<file path="src/rtl/vga_frame_capture_if.sv">
// rtl/vga_frame_capture_if.sv - VGA input stream and pixel-memory write port bundle
interface vga_frame_capture_if #(
  parameter int ADDR_W = 19
);
  logic              pix_en;
  logic [7:0]        r;
  logic [7:0]        g;
  logic [7:0]        b;
  logic              hs;
  logic              vs;
  logic              blank_n;
  logic [ADDR_W-1:0] mem_addr;
  logic [3:0]        mem_data;
  logic              mem_wren;

  modport master (
    output pix_en, r, g, b, hs, vs, blank_n,
    input  mem_addr, mem_data, mem_wren
  );

  modport slave (
    input  pix_en, r, g, b, hs, vs, blank_n,
    output mem_addr, mem_data, mem_wren
  );
endinterface

</file>
<file path="src/rtl/vga_frame_capture.sv">
// rtl/vga_frame_capture.sv - VGA receive path: frame lock, palette reverse-map, pixel memory write
// Geometry is judged from BLANK_N edges only; HS is carried on the bus but not needed here.
module vga_frame_capture #(
  parameter int H_ACTIVE = 640,
  parameter int V_ACTIVE = 480,
  parameter int ADDR_W   = 19
) (
  input  logic               clk_i,
  input  logic               rst_i,
  vga_frame_capture_if.slave bus,
  output logic               locked_o,
  output logic               frame_done_o,
  output logic               err_o,
  output logic               miss_o
);

  localparam int COL_W  = $clog2(H_ACTIVE + 1);
  localparam int LINE_W = $clog2(V_ACTIVE + 1);
  localparam logic [COL_W-1:0]  H_LIM = COL_W'(H_ACTIVE);
  localparam logic [LINE_W-1:0] V_LIM = LINE_W'(V_ACTIVE);

  localparam logic [23:0] PALETTE [16] = '{
    24'h090300, 24'hDB2D20, 24'h01A252, 24'hFDED02,
    24'h01A0E4, 24'hA16A94, 24'hB5E4F4, 24'hA5A2A2,
    24'h5C5855, 24'hE8BBD0, 24'h3A3432, 24'h4A4543,
    24'h807D7C, 24'hD6D5D4, 24'hCDAB53, 24'hF7F7F7
  };

  typedef enum logic {
    SEARCH  = 1'b0,
    CAPTURE = 1'b1
  } state_t;

  state_t             state_q, state_d;
  logic [COL_W-1:0]   col_q, col_d;
  logic [LINE_W-1:0]  line_q, line_d;
  logic [ADDR_W-1:0]  addr_q, addr_d;
  logic               bad_q, bad_d;
  logic               vs_q, vs_d;
  logic               blank_q, blank_d;
  logic [ADDR_W-1:0]  mem_addr_q, mem_addr_d;
  logic [3:0]         mem_data_q, mem_data_d;
  logic               wren_q, wren_d;
  logic               frame_done_q, frame_done_d;
  logic               locked_q, locked_d;
  logic               err_q, err_d;
  logic               miss_q, miss_d;

  logic               vs_fall;
  logic               eol;
  logic               hit;
  logic [3:0]         idx;

  always_comb begin : encode
    hit = 1'b0;
    idx = '0;
    for (int i = 0; i < 16; i++) begin
      if (!hit && ({bus.r, bus.g, bus.b} == PALETTE[i])) begin
        hit = 1'b1;
        idx = 4'(i);
      end
    end
  end

  always_comb begin : next_state
    state_d      = state_q;
    col_d        = col_q;
    line_d       = line_q;
    addr_d       = addr_q;
    bad_d        = bad_q;
    vs_d         = vs_q;
    blank_d      = blank_q;
    mem_addr_d   = mem_addr_q;
    mem_data_d   = mem_data_q;
    wren_d       = 1'b0;
    frame_done_d = 1'b0;
    locked_d     = locked_q;
    err_d        = err_q;
    miss_d       = miss_q;
    vs_fall      = 1'b0;
    eol          = 1'b0;

    if (bus.pix_en) begin
      vs_d    = bus.vs;
      blank_d = bus.blank_n;
      vs_fall = vs_q & ~bus.vs;
      eol     = blank_q & ~bus.blank_n;

      case (state_q)
        SEARCH: begin
          if (vs_fall) begin
            state_d = CAPTURE;
            col_d   = '0;
            line_d  = '0;
            addr_d  = '0;
            bad_d   = 1'b0;
          end
        end

        CAPTURE: begin
          // The closing line is counted before a coincident VS judges the frame.
          if (eol) begin
            if (col_d != H_LIM) begin
              bad_d = 1'b1;
            end
            col_d = '0;
            if (line_d < V_LIM) begin
              line_d = line_d + 1'b1;
            end
          end

          if (vs_fall) begin
            if ((line_d == V_LIM) && !bad_d) begin
              locked_d     = 1'b1;
              frame_done_d = 1'b1;
            end else begin
              locked_d = 1'b0;
              err_d    = 1'b1;
            end
            col_d  = '0;
            line_d = '0;
            addr_d = '0;
            bad_d  = 1'b0;
          end

          // Out-of-window pixels only mark the frame; counters saturate so nothing wraps.
          if (bus.blank_n) begin
            if ((line_d >= V_LIM) || (col_d >= H_LIM)) begin
              bad_d = 1'b1;
            end else begin
              mem_addr_d = addr_d;
              mem_data_d = hit ? idx : 4'd0;
              wren_d     = 1'b1;
              miss_d     = miss_q | ~hit;
              addr_d     = addr_d + 1'b1;
              col_d      = col_d + 1'b1;
            end
          end
        end

        default: state_d = SEARCH;
      endcase
    end
  end

  always_ff @(posedge clk_i or posedge rst_i) begin
    if (rst_i) begin
      state_q      <= SEARCH;
      col_q        <= '0;
      line_q       <= '0;
      addr_q       <= '0;
      bad_q        <= 1'b0;
      vs_q         <= 1'b0;
      blank_q      <= 1'b0;
      mem_addr_q   <= '0;
      mem_data_q   <= '0;
      wren_q       <= 1'b0;
      frame_done_q <= 1'b0;
      locked_q     <= 1'b0;
      err_q        <= 1'b0;
      miss_q       <= 1'b0;
    end else begin
      state_q      <= state_d;
      col_q        <= col_d;
      line_q       <= line_d;
      addr_q       <= addr_d;
      bad_q        <= bad_d;
      vs_q         <= vs_d;
      blank_q      <= blank_d;
      mem_addr_q   <= mem_addr_d;
      mem_data_q   <= mem_data_d;
      wren_q       <= wren_d;
      frame_done_q <= frame_done_d;
      locked_q     <= locked_d;
      err_q        <= err_d;
      miss_q       <= miss_d;
    end
  end

  assign bus.mem_addr  = mem_addr_q;
  assign bus.mem_data  = mem_data_q;
  assign bus.mem_wren  = wren_q;
  assign locked_o      = locked_q;
  assign frame_done_o  = frame_done_q;
  assign err_o         = err_q;
  assign miss_o        = miss_q;

endmodule
</file>
<file path="src/flat_wrapper.sv">
// flat-port wrapper written by rule: the top's interface ports become plain ports
module vga_frame_capture_flat 
#(
  parameter int H_ACTIVE = 640,
  parameter int V_ACTIVE = 480,
  parameter int ADDR_W   = 19
)
  (clk_i, rst_i, locked_o, frame_done_o, err_o, miss_o, bus_pix_en, bus_r, bus_g, bus_b, bus_hs, bus_vs, bus_blank_n, bus_mem_addr, bus_mem_data, bus_mem_wren);
  vga_frame_capture_if #(.ADDR_W(ADDR_W)) bus_i ();
  input  logic clk_i;
  input  logic rst_i;
  output logic locked_o;
  output logic frame_done_o;
  output logic err_o;
  output logic miss_o;
  input wire logic [$bits(bus_i.pix_en)-1:0] bus_pix_en;
  input wire logic [$bits(bus_i.r)-1:0] bus_r;
  input wire logic [$bits(bus_i.g)-1:0] bus_g;
  input wire logic [$bits(bus_i.b)-1:0] bus_b;
  input wire logic [$bits(bus_i.hs)-1:0] bus_hs;
  input wire logic [$bits(bus_i.vs)-1:0] bus_vs;
  input wire logic [$bits(bus_i.blank_n)-1:0] bus_blank_n;
  output wire logic [$bits(bus_i.mem_addr)-1:0] bus_mem_addr;
  output wire logic [$bits(bus_i.mem_data)-1:0] bus_mem_data;
  output wire logic [$bits(bus_i.mem_wren)-1:0] bus_mem_wren;
  assign bus_i.pix_en = bus_pix_en;
  assign bus_i.r = bus_r;
  assign bus_i.g = bus_g;
  assign bus_i.b = bus_b;
  assign bus_i.hs = bus_hs;
  assign bus_i.vs = bus_vs;
  assign bus_i.blank_n = bus_blank_n;
  assign bus_mem_addr = bus_i.mem_addr;
  assign bus_mem_data = bus_i.mem_data;
  assign bus_mem_wren = bus_i.mem_wren;
  vga_frame_capture #(.H_ACTIVE(H_ACTIVE), .V_ACTIVE(V_ACTIVE), .ADDR_W(ADDR_W)) u_core (.clk_i(clk_i), .rst_i(rst_i), .bus(bus_i), .locked_o(locked_o), .frame_done_o(frame_done_o), .err_o(err_o), .miss_o(miss_o));
endmodule
</file>
<file path="config.mk">
export PLATFORM = asap7
export DESIGN_NAME = vga_frame_capture_flat
export DESIGN_NICKNAME = d
export VERILOG_FILES = /design/src/rtl/vga_frame_capture_if.sv /design/src/rtl/vga_frame_capture.sv /design/src/flat_wrapper.sv
export SDC_FILE = /design/constraint.sdc
export NUM_CORES = 1
export LEC_CHECK = 0
export BUFFER_PORTS_ARGS = -buffer_cell BUFx2_ASAP7_75t_R
export CAP_MARGIN = 0
export CORE_AREA = 1 1 15.3 15.5
export CORNER = TC
export CTS_CLUSTER_DIAMETER = 20
export DETAILED_ROUTE_END_ITERATION = 16
export DIE_AREA = 0 0 16.3 16.5
export SLEW_MARGIN = 20
export SYNTH_ARGS = -nofsm -noshare
export SYNTH_HDL_FRONTEND = slang
export SYNTH_SLANG_ARGS = --single-unit
</file>
<file path="constraint.sdc">
# times in ps, capacitances in fF
create_clock -name clk_i -period 840 [get_ports clk_i]
set_input_delay 168 -clock clk_i [delete_from_list [all_inputs] [get_ports clk_i]]
set_output_delay 168 -clock clk_i [all_outputs]
set_load 5 [all_outputs]
</file>
==> results of run 1 <==
## cells in the final DEF (no fill, tap or decap), drive strengths merged, types with 4 or more instances in the layout
cell	n
AND2	18
AND3	34
AND4	29
AND5	11
AO21	35
AO22	6
AO32	8
AOI21	18
BUF	73
DFFASRHQN	70
INV	81
NAND2	17
NOR2	26
OA21	23
OA211	4
OAI21	11
OAI22	4
OR2	10
OR3	36
OR4	27
OR5	15
TIEHI	70
XOR2	10
## worst min path at each step
stage                             end  slack (ps)  cells past startpoint
2_1_floorplan            u_core.err_o          54                      1
3_3_place_gp             u_core.err_o          56                      1
3_5_place_dp             u_core.err_o          57                      1
4_1_cts                  u_core.err_o          56                      1
5_1_grt        u_core.bus.mem_addr[5]          58                      1
6_report       u_core.bus.mem_addr[5]          56                      1
## stage by stage
step | power (mW) | hold slack [ps] | cell area (um^2)
finish | 0.197 | 56.3 | 80.7
global route | 0.204 | 58.1 | 80.7
CTS | 0.198 | 56.4 | 80.7
detailed placement | 0.133 | 56.8 | 79.1
global placement | 0.132 | 55.8 | 79.1
floorplan | 0.121 | 53.7 | 73.4
## worst max-delay path, delay by kind of cell
kind / cells / cell delay (ps)
compound gates: 1 / 42
simple gates: 6 / 253
buf+inv: 2 / 92
## flip-flops by register name, summed over array words and instances (netlist names)
register / count
u_core.blank_q: 1
u_core.bad_q: 1
u_core.err_o: 1
u_core.frame_done_o: 1
u_core.addr_q: 19
u_core.miss_o: 1
u_core.line_q: 9
u_core.locked_o: 1
u_core.vs_q: 1
u_core.bus.mem_data: 4
u_core.bus.mem_wren: 1
u_core.state_q: 1
u_core.col_q: 10
u_core.bus.mem_addr: 19
## layer usage
layer	vias to the layer above	wire [um]	part of all wire, %	GRT usage [%]
M7	-	0	0	0
M6	0	0	0	0
M5	0	50	3.3	2.35
M4	48	147	9.8	1.92
M3	350	749	50	14.0
M2	3054	550	37	15.8
M1	2120	-	-	-
## cell families (layout without fill, tap and decap cells)
family	count (synthesis)	count (layout)	share of synthesized area, %
other	1	70	0.0621
AND/OR/NAND/NOR	229	229	31.4
buffers and inverters	103	154	7.60
XOR/XNOR	13	13	2.96
flip-flops	70	70	37.7
AO/OA/AOI/OAI	124	124	20.3
## layout make-up
type	instances	area, um^2	area share (%)
Clock buffer	15	1.62	2.01
Inverter	81	3.59	4.44
Multi-Input combinational cell	366	38.5	47.7
Sequential cell	70	26.5	32.9
Tap cell	106	3.09	3.83
Tie cell	70	3.06	3.79
Timing Repair Buffer	58	4.32	5.35
## where the power goes
group	switching [mW]	leakage [nW]	internal, mW
registers	0.00712	10.8	0.0733
logic	0.0323	43.8	0.0181
clock network	0.0319	1.96	0.0338
total	0.0713	56.6	0.125
==> results.py, run 1 <==
metrics = {
    "clock_tree": {
        "cts_max_path_buffers": 2,
        "h-tree-depth": 3,
        "cts_hold_buffers": 0,
        "postCtsSetupBuffers": 0,
        "cts-buffers-inserted": 9,
        "clkLatencyLatePin_ps": 62,
        "cts-resized-gates": 0,
        "clock_net_sink_count": 70,
        "clkSlewWorstSetupHoldPaths_ps": 21,
        "clock_root_buffer": "BUFx4_ASAP7_75t_R",
        "clock_tree_from_tritoncts": "done",
    },
    "setup_path": {
        "timing.reg2reg.worst_path_depth": 8,
        "worstSetupStartpoint": "bus_blank_n",
        "path_class": "input pin to flip-flop",
        "worst_ep_arrival_time_ps": 569,
        "reg2reg_from": "u_core.line_q[0]",
        "worst_setup_path_start_kind": "input pin",
        "critPathRequiredTime_ps": 883,
        "cell_by_cell_listing_of_the_critical_path": "BUFx2, OR4x2, OR3x1, AO32x1, NAND3x1, NAND2x2, INVx3, AND5x1, OR3x2",
        "r2r_slack_ps": 351,
        "critical_path.endpoint": "u_core.addr_q[11]",
        "worst_path_max_delay_cell": "INVx3_ASAP7_75t_R",
        "path_max_fanout": 36,
        "cp_slowest_stage_delay_ps": 69,
        "rr_endpoint": "u_core.addr_q[11]",
        "cp-end-kind": "flip-flop",
    },
    "global_route": {
        "grt_pass1_wl_um": 2490,
        "globalRoute.totalOverflow": 0,
        "grt_start_max_net_pins": 71,
        "all_layer_gr_usage_pct": 6.98,
        "grt_pass1_vias": 5188,
    },
    "synth": {
        "post-synth-top-count-cell": "INVx1_ASAP7_75t_R",
        "netlist_instances": 540,
        "synth-seq-cells": 70,
        "synth_top_area_share_pct": 37.7,
        "yosysWarnings": 1,
        "yosys_most_used_dff": "DFFASRHQNx1_ASAP7_75t_R",
        "commonest_cells_in_the_netlist": "80 x INVx1_ASAP7_75t_R, 70 x DFFASRHQNx1_ASAP7_75t_R, 35 x AO21x1_ASAP7_75t_R, 35 x OR3x1_ASAP7_75t_R, 34 x AND3x1_ASAP7_75t_R",
        "yosys.cell_types.count": 40,
        "asyncSetResetFlopFracSynth_pct": 100,
        "netlist_area_before_placement_um2": 70.4,
        "synth_area_per_cell_um2": 0.130,
        "synth_seq_area_share_pct": 37.7,
        "synthTopCellsByArea": "DFFASRHQNx1_ASAP7_75t_R 38%, INVx1_ASAP7_75t_R 5.0%, AO21x1_ASAP7_75t_R 4.3%",
        "synth.largest_area_cell": "DFFASRHQNx1_ASAP7_75t_R",
    },
    "routing": {
        "dr_total_vias": 5572,
        "drt-vias-per-instance": 7.27,
        "remaining_drc_errors": 0,
        "detail_route.first_pass.iterations": 3,
        "ant_nets": 0,
        "finalWirelength_um": 1500,
        "avgRoutedWirePerCell_um": 1.95,
        "initialDrtViolationCount": 148,
    },
    "timing": {
        "share_of_the_clock_period_used_by_the_worst_path_pct": 62.6,
        "rsz_0062_raised_after_global_routing": "false",
        "post-route-min-period_ps": 526,
        "number_of_failing_setup_endpoints_in_the_final_timing_report": 0,
        "hold_viol": 0,
        "worst_case_clock_skew_ps": 4.03,
        "final_max_slew_viol_count": 0,
        "timing.final.ws_setup_ps": 314,
        "relSlewSlack_pct": 18.7,
        "achievable-frequency_mhz": 1900,
        "tightest_slew_ps": 260,
        "finalSetupTns_ps": 0,
    },
    "place": {
        "place_hpwl_um": 1120,
        "place.port_buffers": 56,
        "gp_congestion": 0.562,
        "placed_cells_incl_taps": 751,
        "dpl_worst_slack_ps": 256,
    },
    "finish": {
        "area.growth.synth_to_final_pct": 14.6,
        "post_route_cells_drive_above_1_share_pct": 23.2,
        "layout.nets": 686,
        "final_cells": 766,
        "n_fill_cell": 1031,
        "n_antenna_cell": 0,
        "final_core_utilization_pct": 39.6,
    },
    "die": {
        "die-area_um2": 269,
        "floorplan.die.height_um": 16.5,
        "die_x_um": 16.3,
        "floorplan.initialDensity_pct": 34.5,
        "core_area_um2": 204,
        "placement_rows": 53,
        "io-pin-count": 58,
    },
    "power_and_ir_drop": {
        "power-per-cell-area_nw_per_um2": 2440,
        "leakagePower_nw": 56.6,
        "worst_ir_drop_vdd_mv": 0.668,
    },
    "run_status": {
        "outcome": "finished, final reports clean",
    },
    "hold_path": {
        "min_from": "u_core.bus.mem_addr[5]",
        "worst_hold_check_path_type": "flip-flop to flip-flop",
    },
    "job": {
        "max_cap_viol": 0,
    },
}
(Power assumes the default switching activity.)
==> run 2: changes to the inputs <==
==> constraint.sdc (replaced) <==
# times in ps, capacitances in fF
create_clock -name clk_i -period 530 [get_ports clk_i]
set_input_delay 106 -clock clk_i [delete_from_list [all_inputs] [get_ports clk_i]]
set_output_delay 106 -clock clk_i [all_outputs]
set_load 5 [all_outputs]
==> results.py, run 2 (synthesis results as in run 1) <==
metrics = {
    "run_status": {
        "outcome": "finished, final reports clean",
    },
    "die": {
        "floorplan.die.height_um": 16.5,
        "placement_rows": 53,
        "floorplan.initialDensity_pct": 34.5,
        "core_area_um2": 204,
        "io-pin-count": 58,
        "die_x_um": 16.3,
        "die-area_um2": 269,
    },
    "clock_tree": {
        "cts_max_path_buffers": 2,
        "clock_tree_from_tritoncts": "done",
        "cts_hold_buffers": 0,
        "cts-buffers-inserted": 9,
        "clkLatencyLatePin_ps": 63,
        "clkSlewWorstSetupHoldPaths_ps": 22,
        "clock_root_buffer": "BUFx4_ASAP7_75t_R",
        "cts-resized-gates": 0,
        "clock_net_sink_count": 70,
        "postCtsSetupBuffers": 0,
        "h-tree-depth": 3,
    },
    "routing": {
        "finalWirelength_um": 1520,
        "avgRoutedWirePerCell_um": 1.98,
        "detail_route.first_pass.iterations": 3,
        "drt-vias-per-instance": 7.18,
        "initialDrtViolationCount": 143,
        "ant_nets": 0,
        "remaining_drc_errors": 0,
        "dr_total_vias": 5526,
    },
    "global_route": {
        "grt_pass1_wl_um": 2460,
        "grt_start_max_net_pins": 49,
        "globalRoute.totalOverflow": 0,
        "all_layer_gr_usage_pct": 7.00,
        "grt_pass1_vias": 5085,
    },
    "power_and_ir_drop": {
        "power-per-cell-area_nw_per_um2": 3990,
        "leakagePower_nw": 57.3,
        "worst_ir_drop_vdd_mv": 1.19,
    },
    "place": {
        "dpl_cell_area_um2": 79.3,
        "place.port_buffers": 56,
        "place_hpwl_um": 1140,
        "gp_congestion": 0.570,
    },
    "setup_path": {
        "cp-end-kind": "flip-flop",
        "path_max_fanout": 28,
        "critPathRequiredTime_ps": 575,
        "reg2reg_from": "u_core.line_q[0]",
        "worst_setup_path_start_kind": "flip-flop",
        "worst_ep_arrival_time_ps": 481,
        "path_class": "flip-flop to flip-flop",
        "worstSetupStartpoint": "u_core.line_q[0]",
    },
    "finish": {
        "n_antenna_cell": 0,
        "layout.nets": 689,
        "post_route_cells_drive_above_1_share_pct": 23.6,
        "finish.instance_area_um2": 81.2,
        "area.growth.synth_to_final_pct": 15.3,
        "leading_cell_type_in_the_layout_fill_and_taps_excluded": "INVx1_ASAP7_75t_R",
        "layout_common_cells": "79 x INVx1_ASAP7_75t_R, 70 x DFFASRHQNx1_ASAP7_75t_R, 70 x TIEHIx1_ASAP7_75t_R",
    },
    "timing": {
        "share_of_the_clock_period_used_by_the_worst_path_pct": 82.4,
        "finalSetupTns_ps": 0,
        "post-route-min-period_ps": 437,
        "achievable-frequency_mhz": 2290,
        "rsz_0062_raised_after_global_routing": "false",
        "tightest_slew_ps": 195,
        "final_max_slew_viol_count": 0,
        "relSlewSlack_pct": 39.1,
        "worst_case_clock_skew_ps": 5.19,
        "hold_viol": 0,
        "number_of_failing_setup_endpoints_in_the_final_timing_report": 0,
    },
    "hold_path": {
        "worst_hold_check_path_type": "flip-flop to flip-flop",
        "min_from": "u_core.err_o",
    },
    "job": {
        "max_cap_viol": 0,
    },
}
## run 2: stage by stage
step	hold slack, ps	util, %	cells	total power, mW	setup WS [ps]
final	56.4	39.8	770	0.324	93.5
after global routing	57.2	39.8	770	0.337	79.9
after CTS	55.7	39.8	770	0.327	98.5
after detailed placement	56.3	38.9	754	0.211	60.7
after global placement	55.7	38.9	754	0.210	66.8
after floorplan	53.7	-	609	0.193	141
## run 2: worst max-delay path, cell delays in order (launching register included)
cell and delay, ps:
DFFASRHQNx1_ASAP7_75t_R 83, OR4x2_ASAP7_75t_R 66, OR3x1_ASAP7_75t_R 39, AO32x1_ASAP7_75t_R 41, NAND3x1_ASAP7_75t_R 29, NAND2x2_ASAP7_75t_R 31
INVx3_ASAP7_75t_R 48, AND5x1_ASAP7_75t_R 51, OR3x2_ASAP7_75t_R 18
## run 2: cell type report
class | instances | area [um^2]
clock buffers | 14 | 1.79
clock inverters | 2 | 0.146
fillers | 1058 | 123
inverters | 81 | 3.59
multi-input cells | 366 | 38.5
flip-flops and latches | 70 | 26.5
well taps | 106 | 3.09
tie cells | 70 | 3.06
repair buffers | 61 | 4.52
## run 2: layer usage
layer  part of all wire [%]  up-vias  wire length [um]  global-route usage [%]
M7                        0        -                 0                       0
M6                        0        0                 0                       0
M5                      2.9        0                44                    2.35
M4                      7.8       31               119                    1.52
M3                       51      307               772                    14.4
M2                       38     3061               585                    15.8
M1                        -     2127                 -                       -
## run 2: worst paths after layout
kind	end	slack [ps]	cells after the start
worst max-delay path	u_core.addr_q[11]	93	8
worst min register to register	u_core.err_o	56	1
min in group asynchronous	u_core.line_q[2]	81	2
worst min-delay path	u_core.err_o	56	1
max in group asynchronous	u_core.line_q[8]	313	3
worst max register to register	u_core.addr_q[11]	93	8
## run 2: where the power goes
part	switching, mW	total [mW]	internal [mW]	leakage [nW]
logic	0.0511	0.0800	0.0288	44.0
clock network	0.0534	0.117	0.0632	2.42
registers	0.0112	0.127	0.116	10.8
